===== src/rtl/uart_pkg.sv =====
// Shared UART definitions: FSM state encoding, data width and baud divider helper.
// The PARITY state exists only when UART_TX_PARITY_EN is defined.
package uart_pkg;

  localparam int DATA_W = 8;

  typedef enum logic [2:0] {
    IDLE,
    START,
    DATA,
`ifdef UART_TX_PARITY_EN
    PARITY,
`endif
    STOP
  } uart_state_e;

  function automatic int clks_per_bit(input int clk_freq, input int baud_rate);
    return clk_freq / baud_rate;
  endfunction

endpackage


===== src/rtl/uart_tx_fifo.sv =====
// Synchronous byte FIFO for the UART transmitter; pointers carry a wrap bit so
// full and empty are told apart without a separate occupancy counter.
module uart_tx_fifo #(
  parameter int DEPTH = 4,
  parameter int W     = 8
) (
  input  logic         clk,
  input  logic         rst_n,
  input  logic         wr_en,
  input  logic [W-1:0] wr_data,
  input  logic         rd_en,
  output logic [W-1:0] rd_data,
  output logic         full,
  output logic         empty
);

  localparam int AW = $clog2(DEPTH);
  localparam logic [AW:0] PTR_ONE = 1;

  logic [W-1:0] mem [DEPTH];
  logic [AW:0]  wr_ptr;
  logic [AW:0]  rd_ptr;
  logic         do_wr;
  logic         do_rd;

  assign do_wr   = wr_en && !full;
  assign do_rd   = rd_en && !empty;
  assign empty   = (wr_ptr == rd_ptr);
  assign full    = (wr_ptr[AW] != rd_ptr[AW]) && (wr_ptr[AW-1:0] == rd_ptr[AW-1:0]);
  assign rd_data = mem[rd_ptr[AW-1:0]];

  always_ff @(posedge clk or negedge rst_n) begin
    if (!rst_n) begin
      wr_ptr <= '0;
      rd_ptr <= '0;
    end else begin
      if (do_wr) wr_ptr <= wr_ptr + PTR_ONE;
      if (do_rd) rd_ptr <= rd_ptr + PTR_ONE;
    end
  end

  // Storage needs no reset; the pointers define what is valid.
  always_ff @(posedge clk) begin
    if (do_wr) mem[wr_ptr[AW-1:0]] <= wr_data;
  end

endmodule


===== src/rtl/uart_tx.sv =====
// Buffered 8N1 UART transmitter; define UART_TX_PARITY_EN to add an even parity
// bit between the data bits and the stop bit (11-bit frame instead of 10).
module uart_tx
  import uart_pkg::*;
#(
  parameter int CLK_FREQ   = 100_000_000,
  parameter int BAUD_RATE  = 115_200,
  parameter int FIFO_DEPTH = 4
) (
  input  logic              clk,
  input  logic              rst_n,
  input  logic [DATA_W-1:0] tx_byte,
  input  logic              tx_byte_valid,
  output logic              tx_ready,
  output logic              tx_serial,
  output logic              tx_busy,
  output uart_state_e       dbg_state
);

  localparam int CLKS_PER_BIT = clks_per_bit(CLK_FREQ, BAUD_RATE);
  localparam int CNT_W        = (CLKS_PER_BIT < 2) ? 1 : $clog2(CLKS_PER_BIT);
  localparam logic [CNT_W-1:0] CNT_ONE  = 1;
  localparam logic [CNT_W-1:0] CNT_LAST = CNT_W'(CLKS_PER_BIT - 1);

  generate
    if (CLKS_PER_BIT < 2) begin : g_bad_baud
      $error("uart_tx: CLK_FREQ / BAUD_RATE must be at least 2");
    end
    if (FIFO_DEPTH < 2 || (FIFO_DEPTH & (FIFO_DEPTH - 1)) != 0) begin : g_bad_depth
      $error("uart_tx: FIFO_DEPTH must be a power of two and at least 2");
    end
  endgenerate

  // Handshake: tx_byte is taken on a rising edge where tx_byte_valid && tx_ready;
  // tx_ready depends only on buffer occupancy, never on tx_byte_valid.
  logic              fifo_full;
  logic              fifo_empty;
  logic              fifo_pop;
  logic [DATA_W-1:0] fifo_rd_data;

  uart_tx_fifo #(
    .DEPTH (FIFO_DEPTH),
    .W     (DATA_W)
  ) u_fifo (
    .clk     (clk),
    .rst_n   (rst_n),
    .wr_en   (tx_byte_valid && tx_ready),
    .wr_data (tx_byte),
    .rd_en   (fifo_pop),
    .rd_data (fifo_rd_data),
    .full    (fifo_full),
    .empty   (fifo_empty)
  );

  assign tx_ready = !fifo_full;

  uart_state_e       state_q, state_d;
  logic [CNT_W-1:0]  clk_cnt_q, clk_cnt_d;
  logic [2:0]        bit_idx_q, bit_idx_d;
  logic [DATA_W-1:0] data_q, data_d;
  logic              line_d;
  logic              serial_q;
  logic              busy_q;
  logic              bit_done;

  assign bit_done  = (clk_cnt_q == CNT_LAST);
  assign dbg_state = state_q;
  assign tx_serial = serial_q;
  assign tx_busy   = busy_q;

  always_ff @(posedge clk or negedge rst_n) begin
    if (!rst_n) begin
      state_q   <= IDLE;
      clk_cnt_q <= '0;
      bit_idx_q <= '0;
      data_q    <= '0;
      serial_q  <= 1'b1;
      busy_q    <= 1'b0;
    end else begin
      state_q   <= state_d;
      clk_cnt_q <= clk_cnt_d;
      bit_idx_q <= bit_idx_d;
      data_q    <= data_d;
      serial_q  <= line_d;
      busy_q    <= (state_q != IDLE);
    end
  end

  always_comb begin
    state_d   = state_q;
    clk_cnt_d = clk_cnt_q;
    bit_idx_d = bit_idx_q;
    data_d    = data_q;
    fifo_pop  = 1'b0;
    case (state_q)
      IDLE: begin
        if (!fifo_empty) begin
          fifo_pop  = 1'b1;
          data_d    = fifo_rd_data;
          clk_cnt_d = '0;
          state_d   = START;
        end
      end
      START: begin
        if (bit_done) begin
          clk_cnt_d = '0;
          bit_idx_d = '0;
          state_d   = DATA;
        end else begin
          clk_cnt_d = clk_cnt_q + CNT_ONE;
        end
      end
      DATA: begin
        if (bit_done) begin
          clk_cnt_d = '0;
          if (bit_idx_q == 3'd7) begin
`ifdef UART_TX_PARITY_EN
            state_d = PARITY;
`else
            state_d = STOP;
`endif
          end else begin
            bit_idx_d = bit_idx_q + 3'd1;
          end
        end else begin
          clk_cnt_d = clk_cnt_q + CNT_ONE;
        end
      end
`ifdef UART_TX_PARITY_EN
      PARITY: begin
        if (bit_done) begin
          clk_cnt_d = '0;
          state_d   = STOP;
        end else begin
          clk_cnt_d = clk_cnt_q + CNT_ONE;
        end
      end
`endif
      STOP: begin
        if (bit_done) begin
          clk_cnt_d = '0;
          // Chain straight into the next frame so queued bytes leave no idle gap.
          if (!fifo_empty) begin
            fifo_pop = 1'b1;
            data_d   = fifo_rd_data;
            state_d  = START;
          end else begin
            state_d = IDLE;
          end
        end else begin
          clk_cnt_d = clk_cnt_q + CNT_ONE;
        end
      end
      default: state_d = IDLE;
    endcase
  end

  // Line level follows the current state; registering it adds one cycle of lag.
  always_comb begin
    line_d = 1'b1;
    case (state_q)
      START:   line_d = 1'b0;
      DATA:    line_d = data_q[bit_idx_q];
`ifdef UART_TX_PARITY_EN
      PARITY:  line_d = ^data_q;
`endif
      default: line_d = 1'b1;
    endcase
  end

endmodule


===== config.mk =====
export PLATFORM = asap7
export DESIGN_NAME = uart_tx
export DESIGN_NICKNAME = d
export VERILOG_FILES = /design/src/rtl/uart_pkg.sv /design/src/rtl/uart_tx_fifo.sv /design/src/rtl/uart_tx.sv
export SDC_FILE = /design/constraint.sdc
export NUM_CORES = 1
export LEC_CHECK = 0
export BUFFER_PORTS_ARGS = -buffer_cell BUFx2_ASAP7_75t_R
export CORE_ASPECT_RATIO = 1.5
export CORE_MARGIN = 1
export CORE_UTILIZATION = 55
export CORNER = TC
export CTS_CLUSTER_SIZE = 8
export DETAILED_ROUTE_END_ITERATION = 7
export PLACE_DENSITY_LB_ADDON = 0.3
export SKIP_CTS_REPAIR_TIMING = 1
export SYNTH_ARGS = -nofsm -noshare
export SYNTH_HDL_FRONTEND = slang
export SYNTH_SLANG_ARGS = --single-unit
export TNS_END_PERCENT = 1

===== constraint.sdc =====
# times in ps, capacitances in fF
create_clock -name clk -period 330 [get_ports clk]
set_input_delay 66 -clock clk [delete_from_list [all_inputs] [get_ports clk]]
set_output_delay 66 -clock clk [all_outputs]
set_load 0.5 [all_outputs]

---- Word-level counts from Yosys, hierarchy flattened ----
Memory sizes are Yosys's and may differ from the RTL's.
Index checks and enable logic that the tools add are counted.
storage, ports and cells
  input port bits ......................... 11
  latch bits .............................. 0
  register bits ........................... 32
  bits in writable memories ............... 32
  ROM bits ................................ 0
  output and inout port bits .............. 6
  memories kept ........................... 1
cells by class
  muxes and demuxes ....................... 25
  bitwise gates (word level) .............. 0
  multipliers ............................. 0
  magnitude comparators ................... 1
  reductions and logical operators ........ 16
  equality and inequality tests ........... 14
  shift-type cells ........................ 0
  div/mod/pow operators ................... 0
  add/subtract/negate cells ............... 4
memories
  memory      words  width  read ports  clocked after Yosys merged registers in  wr ports  line                source
  u_fifo.mem  4      8      1           0                                        1         uart_tx_fifo.sv:20  logic [W-1:0] mem [DEPTH];
operators by type and width
  cell                     count
  $mux W3                  8
  $mux W10                 2
  $pmux W10 S2             1
  $mux W8                  2
  $pmux W8 S2              1
  $ne A2 B2 Y1 const B     6
  $pmux W3 S4              1
  $add A10 B1 Y10 const B  1
  $eq A10 B10 Y1 const B   1
  $add A3 B1 Y3 const B    3
  $eq A3 B2 Y1 const B     2
  $mux W1                  6
  $pmux W3 S2              1
  $reduce_bool A2 Y1       3
  $reduce_and A5 Y1        1
  $logic_and A1 B1 Y1      4
  $lt A3 B4 Y1 const B     1
  $pmux W1 S2              2
  $reduce_and A2 Y1        2
  $reduce_and A4 Y1        1
  $bmux W1 S3              1
  $eq A3 B1 Y1 const B     1
  $eq A3 B3 Y1             1
  $eq A3 B3 Y1 const B     1
  6 further kinds          7

---- Longest topological paths before layout ----
Gate-level depths: netlist (run 1).
  word-level depth ........................ 7
  mapped depth ............................ 7
  gate-level depth less buffers ........... 5

---- Cells and area by module ----
From an unflattened synthesis (run 1), not the netlist that was laid out.
unflattened totals
  cells, all modules ...................... 369
  area, all modules ....................... 49.324 um^2
by module, submodules not included
  module        area each (um^2)  times used  seq. area each (um^2)  cells an instance
  uart_tx_fifo  28.066            1           11.606                 216
  uart_tx       21.258            1           9.477                  153

---- Least setup slack after synthesis (run 1) ----
Ideal clock, no wire load.
  path type ............................... register -> register
  start point ............................. register clk_cnt_q[1]
  end point ............................... register u_fifo.rd_ptr[2]
  data arrival time ....................... 265.2 ps
  path buffers ............................ 1
  cell stages (with the launch flop) ...... 7
  clock period less this slack ............ 293.6 ps
  setup slack ............................. 36.4 ps
  cell sequence ........................... DFFASRHQNx1 -> OR4x1 -> OR3x1 -> OAI21x1 -> BUFx6f -> AND4x1 -> XNOR2x1
on the way
  word-level cells in the longest chain between the ends .. 4
ends and longest elaborated chain
  item                    line                source
  from (decl)             uart_tx.sv:58       logic [CNT_W-1:0] clk_cnt_q, clk_cnt_d;
  from (signal assigned)  uart_tx.sv:81       clk_cnt_q <= clk_cnt_d;
  $eq A10 B10 Y1          uart_tx.sv:66       assign bit_done = (clk_cnt_q == CNT_LAST);
  $mux W1                 uart_tx.sv:140      if (bit_done) begin
  $pmux W1 S2             uart_tx.sv:95       case (state_q)
  $logic_and A1 B1 Y1     uart_tx_fifo.sv:27  assign do_rd = rd_en && !empty;
  to (signal assigned)    uart_tx_fifo.sv:38  if (do_rd) rd_ptr <= rd_ptr + PTR_ONE;
  to (decl)               uart_tx_fifo.sv:22  logic [AW:0] rd_ptr;
Every way passes these cells.
A chain may end at the register's enable or synchronous reset.

---- Final worst setup path (run 1) ----
  start point ............................. register u_fifo.wr_ptr[0]
  end point ............................... output port tx_ready
on the way
  word-level cells in the longest chain between the ends .. 3
ends and longest elaborated chain
  item                    line                source
  from (decl)             uart_tx_fifo.sv:21  logic [AW:0] wr_ptr;
  from (signal assigned)  uart_tx_fifo.sv:37  if (do_wr) wr_ptr <= wr_ptr + PTR_ONE;
  $eq A2 B2 Y1            uart_tx_fifo.sv:29  assign full = (wr_ptr[AW] != rd_ptr[AW]) && (wr_ptr[AW-1:0] == rd_ptr[AW-1:0]);
  $logic_and A1 B1 Y1     uart_tx_fifo.sv:29
  $logic_not A1 Y1        uart_tx.sv:55       assign tx_ready = !fifo_full;
  to (decl)               uart_tx.sv:14       output logic tx_ready,
Every way passes these cells.

==> impl_metrics.ini, run 1 <==
[outcome]
status = complete, no violations

[global_routing]
grt_usage_pct = 7.051
grt_max_degree = 32
grt-ovfl-total = 0
grt_pass1_wl_um = 1135
grt_pass1_vias = 2640

[min_path]
min_path_type = in -> async

[synth]
seq_area_frac_synth_pct = 45.05
synth_cells = 341
synth_commonest_cells = 47 x AO21x1, 32 x DFFHQNx1, 32 x INVx1, 31 x DFFASRHQNx1, 29 x NOR2x1
yosys.area.top_type = DFFASRHQNx1
async_flop_share_pct = 49.21
avgSynthCellArea_sq_um = 0.1372
synth_flop_cell = DFFHQNx1
synth_area_leaders = DFFASRHQNx1 25%, DFFHQNx1 20%, AO21x1 8.8%
synth_cell_type_count = 30
ys_ff_latch = 63
yosys.area.top_type_share_pct = 25.11
yosysWarnings = 1
yosysMostFrequentCell = AO21x1
syn_area_sq_um = 46.80

[clocking]
clk_path_buf_depth = 2
clk_latency_ps = 61
cts_sinks = 63
clk_pin_slew_worst_paths_ps = 19
cts_root_buf = BUFx4
cts_tree = built
cts_buffers = 9
cts.htree.levels = 3

[finish]
syn_to_final_growth_pct = 11.62
nNetsFinal = 400
design_area_sq_um = 52.24
antennaDiodeCount = 0
drive_gt1_share_pct = 28.50
final_cells = 475

[place]
place_area_sq_um = 50.74
hpwl_um = 505.6
gp_congestion = 0.5391
io_buffers = 15
place_inst = 460

[route]
route.m3.wl_um = 369
ant_nets = 0
first_iter_violations = 35
drc = 0
wl_m4_um = 45
wire_per_inst_um = 1.451
vias_per_cell = 6.114
firstDrtPassIters = 2
wirelength_um = 689
wl_m2_um = 256
vias = 2904

[sta]
holdWs_ps = 24.59
post-route-period-util_pct = 90.83
relSlewSlack_pct = 56.96
finalSetupViolations = 0
finalHoldViolations = 0
skew_ps = 3.848
min_period_ps = 299.7
setup_tns_ps = 0
rsz0062_at_grt = false
tightest_slew_ps = 137.7
fmax_ghz = 3.336
slew_violations = 0

[floorplan]
rows = 41
die_h_um = 13.30
die-area_sq_um = 126.7
core_sq_um = 82.49
die-width_um = 9.531
num_io_pins = 17
initial_core_util_pct = 56.73

[power]
p_leak_nw = 42.23
peakVddDrop_mv = 4.733
powerDensity_nw_per_um2 = 14470

[setup_path]
critPathCaptureType = output port
crit_path_max_incr_delay_ps = 82
r2r_start = clk_cnt_q[3]
worstPathArrival_ps = 234
worstSetupPathType = reg -> out
worst-path-max-fanout = 6
slowest_stage = DFFASRHQNx1
cp-startpoint = u_fifo.wr_ptr[0]
critical_path.cell_chain = XOR2x2 -> OR3x1 -> BUFx2
worstSetupStartpointType = flop
worst_ep_required_time_ps = 264

[run]
maxCapViolations = 0
==> routing by layer <==
layer	global-route usage (%)	part of all wire, %
M2	14.22	37
M3	15.07	54
M4	2.500	6.5
M5	2.620	2.5
M6	0	0
M7	0	0
==> layout make-up <==
cell class	instances	area, sq um
clock buffer	11	1.239
clock inverter	4	0.2624
fill	453	30.25
inverter	34	1.516
multi-input combinational	221	22.12
sequential	63	21.08
tap	82	2.391
tie	32	1.400
timing repair buffer	28	2.231
==> layout by cell type, fill, tap and decap left out <==
cell         netlist  layout
AO21x1            47      47
INVx1             32      33
DFFHQNx1          32      32
DFFASRHQNx1       31      31
TIEHIx1            1      31
NOR2x1            29      29
NAND2x1           25      25
OA21x2            22      22
BUFx2              9      15
OA211x2           13      13
OAI21x1           13      13
BUFx3              6      13
OR3x1             12      12
OR2x2             11      11
XNOR2x2           10      10
BUFx4              0       9
AND2x2             8       8
AND3x1             6       6
AOI21x1            6       6
OR4x1              5       5
AND4x1             4       4
XOR2x2             3       3
INVx3              0       3
INVx2              2       2
NAND3x1            2       2
AND5x1             2       2
OR5x1              1       1
OA31x2             1       1
XNOR2x1            1       1
TIELOx1            1       1
BUFx10             0       1
BUFx4f             2       1
==> per-stage QoR <==
stage / setup WS (ps) / total power, W / utilization (%)
after floorplan: 36.36 / 0.0005977 / -
after detailed placement: 44.29 / 0.0006151 / 61.51
after global placement: 47.97 / 0.0006109 / 61.51
after global routing: 19.86 / 0.0007824 / 63.33
after CTS: 26.13 / 0.0007603 / 63.33
final: 30.27 / 0.0007557 / 63.33
==> worst max-delay path: cells and delay by family (launching register included) <==
kind	cells	cell delay (ps)
xor gates and xnor gates	1	42
buffers and inverters	1	19
and+or+nand+nor	1	30
DFF	1	82
==> cell families after synthesis <==
| kind of cell | synth area share (%) |
|---|---|
| other | 0.1869 |
| buffers and inverters | 7.508 |
| XOR/XNOR | 4.829 |
| AO/OA/AOI/OAI | 22.02 |
| flip-flops | 45.05 |
| AND/OR/NAND/NOR | 20.40 |
==> report_power, final <==
part / switching [W] / internal (W)
logic: 0.000107 / 0.000139
registers: 0.0000508 / 0.000310
clock network: 0.0000778 / 0.0000711
total: 0.000236 / 0.000520
==> sequential cells by signal, indices dropped and copies added (netlist names) <==
signal	cells
clk_cnt_q	10
u_fifo.mem	32
u_fifo.wr_ptr	3
tx_busy	1
dbg_state	2
data_q	8
tx_serial	1
bit_idx_q	3
u_fifo.rd_ptr	3
==> path summary, 6_finish.rpt <==
path / slack [ps] / end / depth (start not counted)
max: 30 / tx_ready / 3
min: 25 / clk_cnt_q[1] / 1
max reg2reg: 37 / bit_idx_q[0] / 5
min reg2reg: 60 / clk_cnt_q[6] / 1
max in group asynchronous: 239 / tx_serial / 1
min in group clk: 29 / u_fifo.mem[0][3] / 2
No activity file was read; power rests on OpenSTA's default activity.
==> run 2: changes to the inputs <==
PLACE_DENSITY = 0.87   (was not set)
PLACE_DENSITY_LB_ADDON = not set   (was 0.3)
RECOVER_POWER = 50   (was not set)
clock period = 340 ps   (was 330 ps; I/O delays follow)
==> run 2 against run 1 <==
Clock-buffer cell count up 4; sequential cell count is the same; die area is the same; sequential power decreased by 3%; largest cell class unchanged; utilization decreased by 0.21 points; largest power group unchanged; highest routed layer unchanged; critical endpoint unchanged; wire length increased by 2.8%; first-iteration DRC count shrank 11%.
==> impl_metrics.ini, run 2 (synthesized netlist as in run 1, its figures left out) <==
[floorplan]
die-width_um = 9.531
core_sq_um = 82.49
num_io_pins = 17
die_h_um = 13.30
rows = 41
initial_core_util_pct = 56.73
die-area_sq_um = 126.7

[finish]
nNetsFinal = 399
final_cells = 475
largest_register_ffs = 32
nFillCells = 456
final_common_cell = AO21x1
antennaDiodeCount = 0
drive_gt1_share_pct = 28.24
final_cell_mix = 47 x AO21x1, 34 x INVx1, 32 x DFFHQNx1, 31 x DFFASRHQNx1, 31 x TIEHIx1
syn_to_final_growth_pct = 11.25

[setup_path]
reg2reg_slack_ps = 38
slowest_stage = DFFASRHQNx1
worstPathArrival_ps = 236
crit_path_max_incr_delay_ps = 83
worst_ep_required_time_ps = 272
reg2reg_depth = 6
critical_path.cell_chain = XOR2x2 -> OR3x1 -> BUFx2
worst-path-max-fanout = 6
worstSetupStartpointType = flop
cp-startpoint = u_fifo.wr_ptr[0]
r2r_start = u_fifo.wr_ptr[0]
path_delay_family = flip-flops
endpoint = tx_ready
crit_buf_inv = 1
critPathCaptureType = output port
r2r_end = u_fifo.mem[3][7]
worstSetupPathType = reg -> out
cp.depth = 3

[route]
wire_per_inst_um = 1.491
wirelength_um = 708
first_iter_violations = 31
vias = 2888
ant_nets = 0
vias_per_cell = 6.080
firstDrtPassIters = 3
drc = 0

[outcome]
status = complete, no violations

[global_routing]
grt-ovfl-total = 0
m3_usage_pct = 16.13
grt_usage_pct = 7.572
m2_usage_pct = 15.30
grt_pass1_wl_um = 1232
grt_max_degree = 32
grt_pass1_vias = 2788
m4_usage_pct = 2.829
top_usage_layer = M3

[clocking]
clk_latency_ps = 61
clk_path_buf_depth = 2
cts.htree.levels = 3
cts_sinks = 63
clk_pin_slew_worst_paths_ps = 21
cts_root_buf = BUFx4
cts_tree = built
cts_buffers = 9

[run]
maxCapViolations = 0

[place]
hpwl_um = 508.8
io_buffers = 15
gp_congestion = 0.5426
place_inst = 459
place_ws_ps = 49.33

[sta]
fmax_ghz = 3.286
post-route-period-util_pct = 89.51
finalSetupViolations = 0
rsz0062_at_grt = false
fin_ws_ps = 35.65
setup_tns_ps = 0
min_period_ps = 304.3
holdWs_ps = 27.27
finalHoldViolations = 0
slew_violations = 0
tightest_slew_ps = 135.1
relSlewSlack_pct = 57.77
skew_ps = 3.514

[power]
p_leak_nw = 41.59
peakVddDrop_mv = 4.054
powerDensity_nw_per_um2 = 14110

[min_path]
min_path_type = in -> async
==> run 2: changes by cell type in the layout (fill, tap and decap cells not counted), sizes merged <==
cell / previous run / this run
BUF: 39 / 42
INV: 38 / 35
==> run 2: worst min-delay path by stage <==
stage                       startpoint            to  slack (ps)  cells past startpoint
after floorplan                  rst_n     tx_serial          41                      0
after global placement    clk_cnt_q[6]  clk_cnt_q[6]          60                      1
after detailed placement  clk_cnt_q[6]  clk_cnt_q[6]          62                      1
after CTS                        rst_n  bit_idx_q[2]          26                      1
after global routing             rst_n  bit_idx_q[2]          26                      1
final                            rst_n  bit_idx_q[2]          27                      1
==> run 2: stage by stage <==
| step | total power (W) | area, sq um | util, % |
|---|---|---|---|
| final | 0.0007346 | 52.07 | 63.11 |
| after CTS | 0.0007387 | 52.15 | 63.22 |
| after detailed placement | 0.0005992 | 50.65 | 61.40 |
| after floorplan | 0.0005801 | 48.11 | - |
| after global placement | 0.0005929 | 50.65 | 61.40 |
| after global routing | 0.0007622 | 52.07 | 63.11 |
==> run 2: layer usage <==
metal,vias up,part of all wire (%),routed length (um)
M7,-,0,0
M6,0,0,0
M5,0,2.3,16
M4,14,6.6,47
M3,109,55,389
M2,1572,36,254
M1,1193,-,-
==> run 2: layout make-up <==
type / instances / area [sq um] / area share, %
clock buffers: 15 / 1.429 / 2.744
clock inverters: 1 / 0.07290 / 0.1400
inverters: 34 / 1.487 / 2.856
multi-input cells: 221 / 22.12 / 42.48
flip-flops and latches: 63 / 21.08 / 40.49
well taps: 82 / 2.391 / 4.593
tie cells: 32 / 1.400 / 2.688
repair buffers: 27 / 2.085 / 4.004
==> run 2: worst register-to-register path: cells and delay by family (launching register included) <==
kind,cells,stage delay (ps)
flip-flops,1,83
XOR/XNOR,1,47
buffers and inverters,1,49
AND/OR/NAND/NOR,2,55
AO/OA/AOI/OAI,2,63
==> run 2: power breakdown <==
part	switching (W)	internal, W	leakage (nW)
sequential	0.0000506	0.000301	12.6
clock	0.0000724	0.0000704	1.68
combinational	0.000106	0.000134	27.3
total	0.000229	0.000506	41.6
==> run 3: changes to the inputs <==
CORE_UTILIZATION = 50   (was 55)
GPL_TIMING_DRIVEN = 1   (was not set)
PLACE_DENSITY = 0.81   (was 0.87)
==> run 3 against run 2 <==
Combinational power about the same; sequential share of layout area decreased by 0.39 points; cell count increased by 0.63%; critical endpoint is now u_fifo.rd_ptr[0]; largest cell class unchanged.
==> impl_metrics.ini, run 3 (synthesized netlist as in run 1, its figures left out) <==
[clocking]
cts_tree = built
cts_buffers = 9
cts_sinks = 63
clk_pin_slew_worst_paths_ps = 21
cts.htree.levels = 3
clk_path_buf_depth = 2
cts_root_buf = BUFx4
clk_latency_ps = 62

[finish]
final_cell_mix = 47 x AO21x1, 35 x INVx1, 32 x DFFHQNx1, 31 x DFFASRHQNx1, 31 x TIEHIx1
syn_to_final_growth_pct = 12.34
nFillCells = 487
antennaDiodeCount = 0
final_common_cell = AO21x1
final_cells = 478
nNetsFinal = 398
drive_gt1_share_pct = 27.81
largest_register_ffs = 32

[route]
ant_nets = 0
drc = 0
first_iter_violations = 46
firstDrtPassIters = 3
route.m3.wl_um = 389
wl_m2_um = 260
wl_m4_um = 43
vias = 2909
wirelength_um = 715
wire_per_inst_um = 1.496
vias_per_cell = 6.086

[sta]
rsz0062_at_grt = false
min_period_ps = 306.9
relSlewSlack_pct = 55.65
tightest_slew_ps = 141.9
holdWs_ps = 25.28
finalSetupViolations = 0
setup_tns_ps = 0
fmax_ghz = 3.259
slew_violations = 0
skew_ps = 4.016
finalHoldViolations = 0
post-route-period-util_pct = 90.25

[setup_path]
reg2reg_slack_ps = 33
worst-path-max-fanout = 11
worstPathArrival_ps = 352
r2r_start = clk_cnt_q[3]
reg2reg_depth = 5
endpoint = u_fifo.rd_ptr[0]
cp-startpoint = clk_cnt_q[3]
critPathCaptureType = flop
worstSetupStartpointType = flop
r2r_end = u_fifo.rd_ptr[0]
worst_ep_required_time_ps = 385
worstSetupPathType = reg -> reg

[floorplan]
die-width_um = 9.899
num_io_pins = 17
initial_core_util_pct = 51.48
die_h_um = 13.85
rows = 43
die-area_sq_um = 137.1
core_sq_um = 90.91

[place]
place_inst = 462
hpwl_um = 519.8
gp_congestion = 0.5529
io_buffers = 15

[global_routing]
grt_pass1_wl_um = 1210
grt_usage_pct = 6.886
grt_max_degree = 32
grt_pass1_vias = 2777
grt-ovfl-total = 0

[power]
peakVddDrop_mv = 4.745
p_leak_nw = 42.25
totalPowerFinal_w = 0.0007708
powerDensity_nw_per_um2 = 14660

[min_path]
min_path_type = in -> async

[outcome]
status = complete, no violations

[run]
maxCapViolations = 0
==> run 3: cell types whose count changed in the layout (fill, tap and decap cells not counted), sizes merged <==
cell  delta
BUF      -2
INV      +1
==> run 3: metal layers <==
metal	vias to the layer above	GRT usage [%]	part of all wire (%)
M1	1191	-	-
M2	1601	13.41	36
M3	97	14.81	54
M4	20	2.184	6.0
M5	0	3.183	3.1
M6	0	0	0
M7	-	0	0
==> run 3: stage by stage <==
step | area, sq um | util [%] | setup WS, ps
after floorplan | 48.11 | - | 46.36
after global placement | 50.68 | 55.75 | 44.61
after detailed placement | 50.68 | 55.75 | 38.97
after CTS | 52.66 | 57.93 | 32.95
after global routing | 52.58 | 57.83 | 22.11
final | 52.58 | 57.83 | 33.14
==> run 3: cell type report <==
cell class	count	area [sq um]	share of cell area [%]
Sequential cell	63	21.08	40.10
Inverter	34	1.487	2.829
Timing Repair Buffer	26	1.997	3.799
Clock buffer	14	1.866	3.550
Tie cell	32	1.400	2.662
Clock inverter	2	0.1166	0.2219
Multi-Input combinational cell	221	22.12	42.07
Tap cell	86	2.508	4.770
==> run 3: how the worst min path moves through the flow <==
| stage | endpoint | depth (start not counted) | slack, ps |
|---|---|---|---|
| finish | bit_idx_q[1] | 1 | 25 |
| global route | bit_idx_q[0] | 1 | 25 |
| CTS | bit_idx_q[1] | 1 | 27 |
| detailed placement | clk_cnt_q[6] | 1 | 62 |
| global placement | clk_cnt_q[6] | 1 | 59 |
| floorplan | tx_serial | 0 | 41 |
==> run 3: worst max-delay path: stages, from the launching register on <==
cell	delay, ps
DFFASRHQNx1	79
NAND2x1	15
OR5x1	65
OAI21x1	51
NAND2x1	39
XNOR2x2	39
==> run 3: power breakdown <==
part / total [W] / leakage (nW) / internal (W) / switching (W)
registers: 0.000351 / 12.6 / 0.000301 / 0.0000501
clock network: 0.000181 / 2.54 / 0.000104 / 0.0000770
logic: 0.000239 / 27.1 / 0.000134 / 0.000105
total: 0.000771 / 42.2 / 0.000539 / 0.000232
